===== src/rtl/mul_sched_pkg.sv =====
// Shared encodings for the multiply job scheduler: FSM state codes and the
// destination/source mux patterns driven during the two operand loads.
package mul_sched_pkg;

   typedef enum logic [3:0] {
      ST_IDLE   = 4'd0,
      ST_LOAD_A = 4'd1,
      ST_LOAD_B = 4'd2,
      ST_MUL    = 4'd3,
      ST_WRITE  = 4'd4,
      ST_DONE   = 4'd5,
      ST_READ   = 4'd6
   } state_t;

   // Bit order is {DA, SA, SB}
   localparam logic [2:0] LOAD_A_SEL = 3'b001;
   localparam logic [2:0] LOAD_B_SEL = 3'b101;

endpackage


===== src/rtl/rr_arb2.sv =====
// Two-requester round-robin arbiter; last_grant moves only when a grant is taken.
module rr_arb2 (
   input  logic       clk,
   input  logic       reset,
   input  logic [1:0] valid,
   input  logic       advance,
   output logic [1:0] grant,
   output logic       grant_id
);

   logic last_grant;

   always_comb begin
      // On contention the requester that did not win last time goes next
      grant_id = (valid == 2'b11) ? ~last_grant : valid[1];
      grant    = 2'b00;
      if (valid != 2'b00)
         grant = grant_id ? 2'b10 : 2'b01;
   end

   always_ff @(posedge clk) begin
      if (reset)
         last_grant <= 1'b1;
      else if (advance)
         last_grant <= grant_id;
   end

endmodule


===== src/rtl/mul_job_sched.sv =====
// Multiply job scheduler: round-robin accept, then load-A, load-B, multiply,
// RAM write, done. Define MUL_SCHED_READBACK_EN to add a RAM read-back state.
module mul_job_sched
   import mul_sched_pkg::*;
#(
   parameter int ADR_W   = 3,
   parameter int RAM_AW  = 3,
   parameter int MUL_LAT = 1
) (
   input  logic              clk,
   input  logic              reset,
   input  logic              req0_valid,
   input  logic [ADR_W-1:0]  req0_adr1,
   input  logic [ADR_W-1:0]  req0_adr2,
   input  logic [RAM_AW-1:0] req0_dst,
   output logic              req0_ready,
   input  logic              req1_valid,
   input  logic [ADR_W-1:0]  req1_adr1,
   input  logic [ADR_W-1:0]  req1_adr2,
   input  logic [RAM_AW-1:0] req1_dst,
   output logic              req1_ready,
   output logic              rf_we,
   output logic [ADR_W-1:0]  rf_adr,
   output logic              DA,
   output logic              SA,
   output logic              SB,
   output logic              ram_we,
   output logic              ram_re,
   output logic [RAM_AW-1:0] ram_adr,
   output logic              done_valid,
   output logic              done_id,
   output logic              busy,
   output logic [3:0]        st_out
);

   localparam logic [3:0] MUL_LAST = 4'(MUL_LAT - 1);

   state_t            state, state_nxt;
   logic [3:0]        mul_cnt, mul_cnt_nxt;
   logic [ADR_W-1:0]  job_adr1, job_adr2;
   logic [RAM_AW-1:0] job_dst;
   logic              job_id;
   logic [1:0]        grant;
   logic              grant_id;
   logic              advance;

   assign advance = (state == ST_IDLE) && (req0_valid || req1_valid);

   rr_arb2 u_arb (
      .clk      (clk),
      .reset    (reset),
      .valid    ({req1_valid, req0_valid}),
      .advance  (advance),
      .grant    (grant),
      .grant_id (grant_id)
   );

   assign req0_ready = (state == ST_IDLE) && grant[0];
   assign req1_ready = (state == ST_IDLE) && grant[1];

   always_ff @(posedge clk) begin
      if (reset) begin
         state    <= ST_IDLE;
         mul_cnt  <= '0;
         job_adr1 <= '0;
         job_adr2 <= '0;
         job_dst  <= '0;
         job_id   <= 1'b0;
      end else begin
         state   <= state_nxt;
         mul_cnt <= mul_cnt_nxt;
         if (advance) begin
            job_adr1 <= grant_id ? req1_adr1 : req0_adr1;
            job_adr2 <= grant_id ? req1_adr2 : req0_adr2;
            job_dst  <= grant_id ? req1_dst  : req0_dst;
            job_id   <= grant_id;
         end
      end
   end

   always_comb begin
      state_nxt    = state;
      mul_cnt_nxt  = '0;
      rf_we        = 1'b0;
      rf_adr       = '0;
      {DA, SA, SB} = 3'b000;
      ram_we       = 1'b0;
      ram_re       = 1'b0;
      ram_adr      = '0;
      done_valid   = 1'b0;
      done_id      = 1'b0;
      case (state)
         ST_IDLE: if (advance) state_nxt = ST_LOAD_A;
         ST_LOAD_A: begin
            rf_we        = 1'b1;
            rf_adr       = job_adr1;
            {DA, SA, SB} = LOAD_A_SEL;
            state_nxt    = ST_LOAD_B;
         end
         ST_LOAD_B: begin
            rf_we        = 1'b1;
            rf_adr       = job_adr2;
            {DA, SA, SB} = LOAD_B_SEL;
            state_nxt    = ST_MUL;
         end
         ST_MUL: begin
            // Counter is 0 on entry, so the state lasts exactly MUL_LAT cycles
            if (mul_cnt == MUL_LAST)
               state_nxt = ST_WRITE;
            else
               mul_cnt_nxt = mul_cnt + 4'd1;
         end
         ST_WRITE: begin
            ram_we  = 1'b1;
            ram_adr = job_dst;
`ifdef MUL_SCHED_READBACK_EN
            state_nxt = ST_READ;
`else
            state_nxt = ST_DONE;
`endif
         end
`ifdef MUL_SCHED_READBACK_EN
         ST_READ: begin
            ram_re    = 1'b1;
            ram_adr   = job_dst;
            state_nxt = ST_DONE;
         end
`endif
         ST_DONE: begin
            done_valid = 1'b1;
            done_id    = job_id;
            state_nxt  = ST_IDLE;
         end
         default: state_nxt = ST_IDLE;
      endcase
   end

   assign busy   = (state != ST_IDLE);
   assign st_out = state;

endmodule


===== config.mk =====
export PLATFORM = ihp-sg13g2
export DESIGN_NAME = mul_job_sched
export DESIGN_NICKNAME = d
export VERILOG_FILES = /design/src/rtl/mul_sched_pkg.sv /design/src/rtl/rr_arb2.sv /design/src/rtl/mul_job_sched.sv
export SDC_FILE = /design/constraint.sdc
export NUM_CORES = 1
export LEC_CHECK = 0
export BUFFER_PORTS_ARGS = -buffer_cell sg13g2_buf_2
export CAP_MARGIN = 20
export CORE_ASPECT_RATIO = 0.7
export CORE_MARGIN = 30
export CORE_UTILIZATION = 30
export DETAILED_ROUTE_END_ITERATION = 8
export SLEW_MARGIN = 20
export SYNTH_ARGS = -nofsm -noshare
export SYNTH_HDL_FRONTEND = slang
export SYNTH_SLANG_ARGS = --single-unit
export TNS_END_PERCENT = 20

===== constraint.sdc =====
create_clock -name clk -period 1 [get_ports clk]
set_input_delay 0.2 -clock clk [delete_from_list [all_inputs] [get_ports clk]]
set_output_delay 0.2 -clock clk [all_outputs]
set_load 0.05 [all_outputs]

==> results by group, run 1 <==
Status
  • Outcome: finished, violations left
  • Failing checks: setup timing

Die
  • Initial core utilization: 31.1%
  • Die Area: 0.0195 mm2
  • Die W: 155 um
  • Boundary pin count: 43
  • Tap cells: 0
  • Die Y: 126 um
  • Total core area: 0.00605 mm2
  • Row cnt: 17

Setup path
  • CP Launch Type: flop
  • Worst endpoint required time: 800 ps
  • Reg2reg start: st_out[0]$_SDFFE_PP0P_
  • Crit path to: req0_ready
  • Crit path max fanout: 4
  • Crit end category: output port
  • Critical path class: reg -> out
  • Crit path largest cell delay: 200 ps
  • Crit path from: st_out[0]$_SDFFE_PP0P_
  • Critical Path AT: 900 ps
  • Flop2flop setup slack: -60 ps
  • R2R depth: 6
  • Max stage delay cell, worst path: dfrbpq_2
  • Worst-path cell chain: nor3_2, inv_2, buf_8, nor3_2, buf_8
  • Reg2reg end: job_dst[0]$_SDFFE_PP0P_

Logic synthesis
  • Top cells by area, synth: dfrbpq_1 (47%), a221oi_1 (7.7%), nor4_1 (6.4%), nor2_1 (4.6%), nand2b_1 (4.3%)
  • Top cells by count, synth: dfrbpq_1 (18), nor2_1 (12), inv_1 (11), nor4_1 (11), a221oi_1 (10)
  • Ys flop type: dfrbpq_1
  • Mux contribution to synthesized area: 0%
  • Post-Syn Area: 0.00188 mm2
  • Yosys top cell by area: dfrbpq_1
  • Cell with the most instances after synthesis: dfrbpq_1
  • XOR/XNOR Fraction of Synth Area: 2.32%
  • Synthesized instance count: 122
  • Largest family of logic cells by synthesized area: simple AND/OR/NAND/NOR gates
  • Register area share after synthesis: 47.0%
  • Area fraction in and, or, nand and nor cells after synthesis: 27.8%
  • Compound-Gate Fraction of Synth Area: 12.6%
  • Post-synth top area share: 47.0%
  • Distinct cells, synth: 29
  • Avg Cell Area, Syn: 15.4 um2
  • Yosys warns: 1
  • Yosys reg bits: 18

STA
  • Worst-margin pin slew: 231 ps
  • Fmax: 908 MHz
  • Hold WS: 185 ps
  • Setup violators final: 21
  • Skew final: 3.35 ps
  • Hold Fails Final Rpt: 0
  • Max-fanout violation count: 0
  • Minimum clock period: 1100 ps
  • RSZ-0062 raised after global routing: yes
  • Period utilization: 110%
  • Final setup TNS: -1170 ps
  • Final Max Tran Viols: 0
  • Slew Limit Headroom: 90.8%
  • Setup WS post-layout: -101 ps

GRT
  • First-pass GRT wire length: 7600 um
  • Largest net degree at the start of global routing: 9
  • Global Route Usage Sum: 3.62%
  • Initial antenna violation count: 0
  • Global route total overflow: 0
  • Number of global-route vias before repair: 1190

Clock network
  • CTS Buf Count: 5
  • Depth of the CTS H-tree: 2
  • TritonCTS Sinks: 18
  • Worst-path clk slew: 40 ps
  • Worst-Skew Late Latency: 190 ps
  • CTS Buffer Depth: 2
  • CTS Root Buffer Type: buf_4
  • CTS tree: done

Detailed routing
  • ANT nets after route: 0
  • Pre-antenna DRT Iters: 4
  • DRC Markers: 0
  • Average wire per standard cell: 24.7 um
  • Top Metal Used: Metal4
  • DR vias/cell: 5.17
  • Routed WL: 5070 um
  • Metal4 wire length: 22 um
  • Metal3 routed WL: 2200 um
  • 1st-iter DRT viols: 38
  • Metal2 WL: 2850 um
  • Via count: 1059

Finish
  • Final #Nets: 227
  • Area grow syn2layout: 56.3%
  • FILL cells: 359
  • Fraction of layout cells with a size suffix above 1: 36.6%
  • Antenna diodes: 0

Power
  • Pwr Total: 0.00202 W
  • Leak pwr: 218 nW
  • Power Density: 687 mW/mm2
  • Maximum vdd ir drop: 0.00582 V

Min path
  • Hold wc startpoint: reset
  • Worst Hold Class: in -> reg

Placed design
  • Final GP Congestion: 0.501
  • Dpl ws: 12.9 ps
  • HPWL after DPL: 4080 um
  • IO buf count: 39

Run
  • # Max-Cap Violations: 0
[state kept, by name, summed over array words and instances, names as in the netlist]
| signal | count |
|---|---|
| mul_cnt | 4 |
| job_adr1 | 3 |
| job_adr2 | 3 |
| job_dst | 3 |
| st_out | 3 |
| job_id | 1 |
| u_arb.last_grant | 1 |
[area by class of cell]
type	count	area [um2]	area share (%)
flip-flops and latches	18	887	30.2
inverters	13	74.4	2.53
clock buffers	5	72.6	2.47
tie cells	21	152	5.19
multi-input cells	78	856	29.2
clock inverters	2	10.9	0.371
repair buffers	68	882	30.0
[metrics by stage]
step | cell area (um2) | utilization (%) | std cells
final | 2940 | 48.6 | 205
after CTS | 2780 | 45.9 | 202
after global routing | 2940 | 48.6 | 205
after floorplan | 2100 | - | 141
after global placement | 2470 | 40.8 | 189
after detailed placement | 2470 | 40.8 | 189
[critical path: cells and delay by family (launching register included)]
family | cells | cell delay [ps]
simple gates | 2 | 240
flops | 1 | 200
buf+inv | 3 | 280
[what timing repair did]
action	4_1_cts	5_1_grt
setup endpoints to repair	17	27
pin swaps	5	7
gates resized for setup	29	17
setup buffers	6	3
hold buffers	0	0
[layer usage]
metal   vias to the layer above  GRT usage (%)
Metal4                        0              0
Metal5                        -              0
Metal1                      581              -
Metal2                      470           8.71
Metal3                        8           6.06
[power by group]
part	switching (W)	total, W	internal [W]
logic	0.000284	0.000551	0.000267
registers	0.0000313	0.00110	0.00107
clock network	0.000176	0.000366	0.000190
[cell usage in the layout (no fill, tap or decap), types with 4 or more instances in the layout]
master     n
nand2_1    4
a221oi_1  10
nor2_2     6
inv_1     13
buf_1     20
buf_8     15
buf_2     29
and2_2     6
tiehi     18
buf_4      7
dfrbpq_1  15
nor4_1    11
nor2_1     6
nand2b_1   9
[cells by family after synthesis]
family                 after synthesis
AO/OA/AOI/OAI                       19
AND/OR/NAND/NOR                     56
flip-flops                          18
XOR/XNOR                             3
other                                2
buffers and inverters               24
[how the worst min path moves through the flow]
stage	end	slack, ps	depth (start not counted)
finish	st_out[1]$_SDFFE_PP0P_	180	2
global route	st_out[1]$_SDFFE_PP0P_	170	2
CTS	st_out[1]$_SDFFE_PP0P_	180	2
detailed placement	job_id$_SDFFE_PP0P_	300	2
global placement	job_dst[0]$_SDFFE_PP0P_	310	2
floorplan	u_arb.last_grant$_SDFFE_PP1P_	280	2
No activity file was read; power rests on OpenSTA's default activity.
==> inputs of run 2 (changes only) <==
--- a/config.mk
+++ b/config.mk
@@ -5,12 +5,14 @@
 export SDC_FILE = /design/constraint.sdc
 export NUM_CORES = 1
 export LEC_CHECK = 0
+export ABC_AREA = 1
 export BUFFER_PORTS_ARGS = -buffer_cell sg13g2_buf_2
 export CAP_MARGIN = 20
 export CORE_ASPECT_RATIO = 0.7
 export CORE_MARGIN = 30
 export CORE_UTILIZATION = 30
 export DETAILED_ROUTE_END_ITERATION = 8
+export RECOVER_POWER = 50
 export SLEW_MARGIN = 20
 export SYNTH_ARGS = -nofsm -noshare
 export SYNTH_HDL_FRONTEND = slang
==> run 2 against run 1 <==
  * The run still ends with setup timing unresolved
  * Non-clock buffer count shrank 10
  * Register-to-register slack gained 160 ps
  * Routed wire length grew 0.30%
  * Via count grew 5.2%
  * Design area grew 0.49%
  * Cell count grew 20%
  * Setup slack lost 26 ps
==> results by group, run 2 <==
STA
  • Worst-margin pin slew: 158 ps (-73.4 ps)
  • Setup violators final: 13 (-38%)
  • Hold Fails Final Rpt: 0 (unchanged)
  • Fmax: 887 MHz (-2.3%)
  • Hold WS: 158 ps (-26.6 ps)
  • Final Max Tran Viols: 0 (unchanged)
  • Setup WS post-layout: -127 ps (-25.8 ps)
  • Max-fanout violation count: 0 (unchanged)
  • Period utilization: 113% (+2.6 points)
  • Slew Limit Headroom: 93.7% (+2.9 points)
  • RSZ-0062 raised after global routing: yes
  • Minimum clock period: 1130 ps (+25.8 ps)
  • Skew final: 6.14 ps (+2.79 ps)

Die
  • Boundary pin count: 43 (unchanged)
  • Initial core utilization: 30.7% (-0.32 points)
  • Die W: 159 um (+3.0%)
  • Die Area: 0.0206 mm2 (+5.7%)
  • Total core area: 0.00673 mm2 (+11%)
  • Die Y: 129 um (+2.6%)
  • Tap cells: 0 (unchanged)
  • Row cnt: 18 (+1)

Detailed routing
  • DR vias/cell: 4.53 (-12%)
  • Pre-antenna DRT Iters: 4 (unchanged)
  • Routed WL: 5090 um (+0.30%)
  • DRC Markers: 0 (unchanged)
  • Metal2 WL: 2690 um (-5.6%)
  • Average wire per standard cell: 20.7 um (-16%)
  • Metal4 wire length: 32 um (+45%)
  • Via count: 1114 (+5.2%)
  • Metal3 routed WL: 2360 um (+7.6%)
  • ANT nets after route: 0 (unchanged)
  • 1st-iter DRT viols: 42 (+11%)

Setup path
  • Reg2reg end: mul_cnt[1]$_SDFF_PP0_
  • Worst endpoint required time: 800 ps (about the same)
  • Crit end category: output port
  • Flop2flop setup slack: 100 ps (+160 ps)
  • R2R depth: 5 (-1)
  • Crit path max fanout: 5 (+1)
  • CP Launch Type: flop
  • Reg2reg start: st_out[0]$_SDFFE_PP0P_
  • Critical path class: reg -> out
  • Critical Path AT: 930 ps (+30 ps)

GRT
  • Global route total overflow: 0 (unchanged)
  • Largest net degree at the start of global routing: 9 (unchanged)
  • First-pass GRT wire length: 7500 um (-1.4%)
  • Initial antenna violation count: 0 (unchanged)
  • Number of global-route vias before repair: 1142 (-4.0%)
  • Global Route Usage Sum: 3.40% (-0.22 points)

Finish
  • Area grow syn2layout: 42.6%
  • Layout Cells excl Fill: 246 (+20%)
  • Final #Nets: 267 (+18%)
  • Biggest register: mul_cnt
  • Antenna diodes: 0 (unchanged)
  • Fraction of layout cells with a size suffix above 1: 31.7% (-4.9 points)
  • Number of flip-flops under the largest register name: 4 (unchanged)
  • Design area: 0.00295 mm2 (+0.49%)
  • Most frequent cells in the layout: nand2_1 (59), buf_2 (32), nor2_1 (19)
  • Final core utilization: 43.9% (-4.7 points)
  • Most common cell after layout, fill and taps aside: nand2_1

Logic synthesis
  • Top cells by area, synth: dfrbpq_1 (43%), nand2_1 (21%), nor2_1 (8.4%), inv_1 (5.8%), nor2b_1 (5.3%)
  • Ys flop type: dfrbpq_1
  • Synthesized instance count: 168 (+38%)
  • Yosys warns: 1 (unchanged)
  • Avg Cell Area, Syn: 12.3 um2 (-20%)
  • Top cells by count, synth: nand2_1 (60), nor2_1 (24), inv_1 (22)
  • Yosys reg bits: 18 (unchanged)
  • Distinct cells, synth: 20 (-31%)
  • Post-synth top area share: 42.6% (-4.3 points)
  • Post-Syn Area: 0.00207 mm2 (+10%)
  • Register area share after synthesis: 42.6% (-4.3 points)
  • Yosys top cell by area: dfrbpq_1
  • Cell with the most instances after synthesis: nand2_1

Min path
  • WHS Endpoint: st_out[1]$_SDFFE_PP0P_
  • Hold depth: 2 (unchanged)
  • Hold wc startpoint: reset
  • Worst Hold Class: in -> reg

Power
  • Maximum vdd ir drop: 0.00396 V (-32%)
  • Seq pwr share: 55.0% (+0.5 points)
  • Clock share of power: 19.3% (+1.2 points)
  • Power Density: 663 mW/mm2 (-3.5%)
  • Comb pwr share: 25.7% (-1.6 points)
  • Switching pwr: 0.000498 W (+1.3%)
  • Leak pwr: 248 nW (+14%)
  • Int Power: 0.00146 W (-4.4%)
  • Sw Ratio: 25.5% (+1.1 points)

Placed design
  • Dpl ws: 26.7 ps (+13.8 ps)
  • IO buf count: 39 (unchanged)
  • Placed Cells: 230 (+22%)
  • Post-placement cell area: 0.00260 mm2 (+5.2%)
  • HPWL after DPL: 4150 um (+1.7%)
  • Final GP Congestion: 0.512 (+2.1%)

Run
  • # Max-Cap Violations: 0 (unchanged)

Clock network
  • CTS Root Buffer Type: buf_4
  • CTS tree: done
  • Worst-path clk slew: 40 ps (about the same)
  • Depth of the CTS H-tree: 2 (unchanged)
  • CTS Buffer Depth: 2 (unchanged)
  • Worst-Skew Late Latency: 190 ps (about the same)
  • CTS Buf Count: 5 (unchanged)
  • TritonCTS Sinks: 18 (unchanged)

Status
  • Failing checks: setup timing
  • Outcome: finished, violations left
## run 2: cell count changes after synthesis, moves of 9 or more
| cell | change |
|---|---|
| inv_1 | +11 |
| nand2b_1 | -9 |
| a221oi_1 | -10 |
| nor2b_1 | +9 |
| nor2_1 | +12 |
| nand2_1 | +56 |
| nor4_1 | -11 |
## run 2: worst max-delay path, stage by stage (launching register included)
cell	delay (ps)
dfrbpq_2	200
buf_2	110
nor3_2	150
inv_2	80
nor2_2	90
buf_8	100
## run 2: cell type report
type | count | area [um2]
fillers | 451 | 3780
tie cells | 21 | 152
clock buffers | 6 | 79.8
repair buffers | 58 | 679
clock inverters | 2 | 10.9
multi-input cells | 118 | 994
inverters | 23 | 147
flip-flops and latches | 18 | 887
## run 2: worst max path at each step
stage | startpoint | to | slack (ps) | cells after the start
finish | st_out[1]$_SDFFE_PP0P_ | ram_adr[0] | -130 | 5
global route | st_out[1]$_SDFFE_PP0P_ | rf_adr[1] | -190 | 5
CTS | st_out[1]$_SDFFE_PP0P_ | ram_adr[0] | -120 | 5
detailed placement | st_out[1]$_SDFFE_PP0P_ | rf_adr[0] | 30 | 5
global placement | st_out[1]$_SDFFE_PP0P_ | rf_adr[0] | 30 | 5
floorplan | st_out[1]$_SDFFE_PP0P_ | rf_adr[0] | -250 | 4
## run 2: logic make-up after synthesis
family / share of synthesized area [%]
buffers and inverters: 10.7
XOR/XNOR: 1.40
AO/OA/AOI/OAI: 3.07
flip-flops: 42.6
other: 0.702
AND/OR/NAND/NOR: 41.5
## run 2: what timing repair did
item | 4_1_cts | 5_1_grt
setup endpoints to repair | 14 | 21
pin swaps | 6 | 4
hold buffers | 0 | 0
setup buffers | 3 | 5
resized for setup | 27 | 10
hold endpoints to repair | 0 | 0
## run 2: metal layers
layer / vias to the layer above / part of all wire [%] / track usage, %
Metal1: 642 / - / -
Metal2: 462 / 53 / 8.25
Metal3: 10 / 46 / 5.69
Metal4: 0 / 0.63 / 0
Metal5: - / 0 / 0
## run 2: per-stage QoR
stage | total power (W) | TNS, ps
final | 0.00196 | -958
after global routing | 0.00205 | -1860
after CTS | 0.00193 | -1150
after detailed placement | 0.00152 | 0
after global placement | 0.00151 | 0
after floorplan | 0.00141 | -2280
## run 2: power by group through the flow
stage	combinational (W)	clock, W	sequential, W
2_1_floorplan	0.000303	0	0.00110
3_3_place_gp	0.000426	0	0.00109
3_5_place_dp	0.000429	0	0.00109
4_1_cts	0.000469	0.000388	0.00108
5_1_grt	0.000554	0.000421	0.00108
6_report	0.000502	0.000379	0.00108
==> inputs of run 3 (changes only) <==
--- a/config.mk
+++ b/config.mk
@@ -8,10 +8,10 @@
 export ABC_AREA = 1
 export BUFFER_PORTS_ARGS = -buffer_cell sg13g2_buf_2
 export CAP_MARGIN = 20
-export CORE_ASPECT_RATIO = 0.7
 export CORE_MARGIN = 30
-export CORE_UTILIZATION = 30
+export CORE_UTILIZATION = 50
 export DETAILED_ROUTE_END_ITERATION = 8
+export PLACE_DENSITY = 0.79
 export RECOVER_POWER = 50
 export SLEW_MARGIN = 20
 export SYNTH_ARGS = -nofsm -noshare
==> run 3 against run 2 <==
  * Cell count stayed put
  * Worst hold slack worse by 19 ps
  * The run still ends with setup timing unresolved
  * Count of clock-buffer cells in the layout down 1
  * Global-route usage grew 1.2 points
  * First-iteration DRC count is 55% higher
  * Maximum frequency decreased by 3.1%
==> results by group, run 3 (synthesized netlist as in run 2, its figures left out) <==
Clock network
  • Worst-Skew Late Latency: 190 ps (about the same)
  • CTS tree: done
  • Worst-path clk slew: 60 ps (+20 ps)
  • CTS Buffer Depth: 2 (unchanged)
  • CTS Buf Count: 5 (unchanged)
  • Depth of the CTS H-tree: 2 (unchanged)
  • CTS Root Buffer Type: buf_2
  • TritonCTS Sinks: 18 (unchanged)

Setup path
  • Flop2flop setup slack: 60 ps (-40 ps)
  • Critical path class: reg -> out
  • Crit path buffers/inverters: 2 (-1)
  • Crit path max fanout: 6 (+1)
  • CP Launch Type: flop
  • Crit end category: output port
  • Worst-path cell chain: inv_4, nor3_2, nand2_1, o21ai_1, buf_4
  • Worst endpoint required time: 800 ps (about the same)
  • Top delay family on crit path: simple AND/OR/NAND/NOR gates
  • Reg2reg end: job_adr1[1]$_SDFFE_PP0P_
  • Max stage delay cell, worst path: dfrbpq_2
  • Critical Path AT: 960 ps (+30 ps)
  • R2R depth: 8 (+3)
  • Reg2reg start: st_out[2]$_SDFFE_PP0P_
  • Crit path largest cell delay: 250 ps (+50 ps)

Finish
  • Area grow syn2layout: 41.1%
  • Final #Nets: 268 (+0.37%)
  • Antenna diodes: 0 (unchanged)
  • Most common cell after layout, fill and taps aside: nand2_1
  • Biggest register: mul_cnt
  • Final core utilization: 75.6% (+32 points)
  • Number of flip-flops under the largest register name: 4 (unchanged)
  • Layout Cells excl Fill: 246 (unchanged)
  • FILL cells: 172 (-62%)
  • Fraction of layout cells with a size suffix above 1: 29.7% (-2.0 points)
  • Most frequent cells in the layout: nand2_1 (58), buf_2 (31), nor2_1 (19)

Placed design
  • Dpl ws: 20.4 ps (-6.29 ps)
  • Placed Cells: 228 (-0.87%)
  • Final GP Congestion: 0.582 (+14%)
  • HPWL after DPL: 4070 um (-2.0%)
  • IO buf count: 39 (unchanged)

Detailed routing
  • 1st-iter DRT viols: 65 (+55%)
  • Average wire per standard cell: 20.8 um (+0.53%)
  • Routed WL: 5110 um (+0.53%)
  • ANT nets after route: 0 (unchanged)
  • DRC Markers: 0 (unchanged)
  • Pre-antenna DRT Iters: 4 (unchanged)
  • DR vias/cell: 4.75 (+4.8%)
  • Via count: 1168 (+4.8%)

Die
  • Boundary pin count: 43 (unchanged)
  • Tap cells: 0 (unchanged)
  • Initial core utilization: 53.6% (+23 points)
  • Die Area: 0.0155 mm2 (-25%)
  • Die Y: 124 um (-4.0%)
  • Total core area: 0.00386 mm2 (-43%)
  • Die W: 124 um (-22%)
  • Row cnt: 16 (-2)

GRT
  • Initial antenna violation count: 0 (unchanged)
  • Global Route Usage Sum: 4.60% (+1.2 points)
  • Largest net degree at the start of global routing: 9 (unchanged)
  • Number of global-route vias before repair: 1191 (+4.3%)
  • First-pass GRT wire length: 7790 um (+3.9%)
  • Global route total overflow: 0 (unchanged)

STA
  • Worst-margin pin slew: 222 ps (+64.3 ps)
  • Setup violators final: 14 (+1)
  • Fmax: 860 MHz (-3.1%)
  • Setup WS post-layout: -163 ps (-35.6 ps)
  • Hold Fails Final Rpt: 0 (unchanged)
  • Final Max Tran Viols: 0 (unchanged)
  • RSZ-0062 raised after global routing: yes
  • Skew final: 7.38 ps (+1.24 ps)
  • Minimum clock period: 1160 ps (+35.6 ps)
  • Slew Limit Headroom: 91.1% (-2.6 points)
  • Period utilization: 116% (+3.6 points)
  • Max-fanout violation count: 0 (unchanged)

Min path
  • WHS Endpoint: st_out[1]$_SDFFE_PP0P_
  • Worst Hold Class: in -> reg
  • Hold wc startpoint: reset
  • Hold depth: 2 (unchanged)

Status
  • Failing checks: setup timing
  • Outcome: finished, violations left

Power
  • Leak pwr: 80.7 nW (-67%)
  • Power Density: 636 mW/mm2 (-4.1%)
  • Pwr Total: 0.00186 W (-5.1%)
  • Maximum vdd ir drop: 0.00285 V (-28%)

Run
  • # Max-Cap Violations: 0 (unchanged)
-- run 3: area by class of cell --
cell class / instances / area, um2 / share of cell area (%)
Sequential cell: 18 / 887 / 30.4
Clock buffer: 5 / 45.4 / 1.55
Inverter: 23 / 149 / 5.10
Multi-Input combinational cell: 118 / 1000 / 34.2
Clock inverter: 2 / 10.9 / 0.373
Timing Repair Buffer: 59 / 675 / 23.1
Tie cell: 21 / 152 / 5.22
-- run 3: worst max path at each step --
stage / cells after the start / end / slack [ps] / start
after floorplan: 4 / rf_adr[0] / -250 / st_out[1]$_SDFFE_PP0P_
after global placement: 5 / rf_adr[1] / 70 / st_out[1]$_SDFFE_PP0P_
after detailed placement: 5 / rf_adr[2] / 20 / st_out[1]$_SDFFE_PP0P_
after CTS: 4 / rf_adr[0] / -130 / st_out[2]$_SDFFE_PP0P_
after global routing: 5 / rf_adr[0] / -250 / st_out[1]$_SDFFE_PP0P_
final: 5 / rf_adr[0] / -160 / st_out[1]$_SDFFE_PP0P_
-- run 3: metal layers --
layer	GRT usage [%]	up-vias	wire, um
Metal5	0	-	0
Metal3	7.87	22	2480
Metal2	10.8	505	2530
Metal4	0.0587	0	107
Metal1	-	641	-
-- run 3: where the power goes --
part | total, W | internal, W | switching (W)
registers | 0.00108 | 0.00105 | 0.0000254
logic | 0.000505 | 0.000199 | 0.000306
clock network | 0.000275 | 0.000106 | 0.000170
total | 0.00186 | 0.00136 | 0.000501
-- run 3: worst reg2reg max path, stage delays in order, from the launching register on --
cell and delay [ps]:
dfrbpq_2 240, buf_1 100, nor2_2 70, nand2_2 80, nor2_2 90, buf_8 100
nand2_1 50, nor2b_1 70, nor2_1 40
-- run 3: stage by stage --
| step | instance area (um2) | TNS, ps | hold WS, ps |
|---|---|---|---|
| 2_1_floorplan | 2270 | -2280 | 253 |
| 5_1_grt | 2920 | -2530 | 124 |
| 3_5_place_dp | 2580 | 0 | 302 |
| 3_3_place_gp | 2580 | 0 | 271 |
| 4_1_cts | 2840 | -1220 | 140 |
| 6_report | 2920 | -1460 | 140 |
-- run 3: timing repair --
action,CTS,global route
hold buffers,0,0
pin swaps,6,3
gates resized for setup,25,11
endpoints found under the setup margin,14,25
gates cloned,0,0
setup buffers,7,4
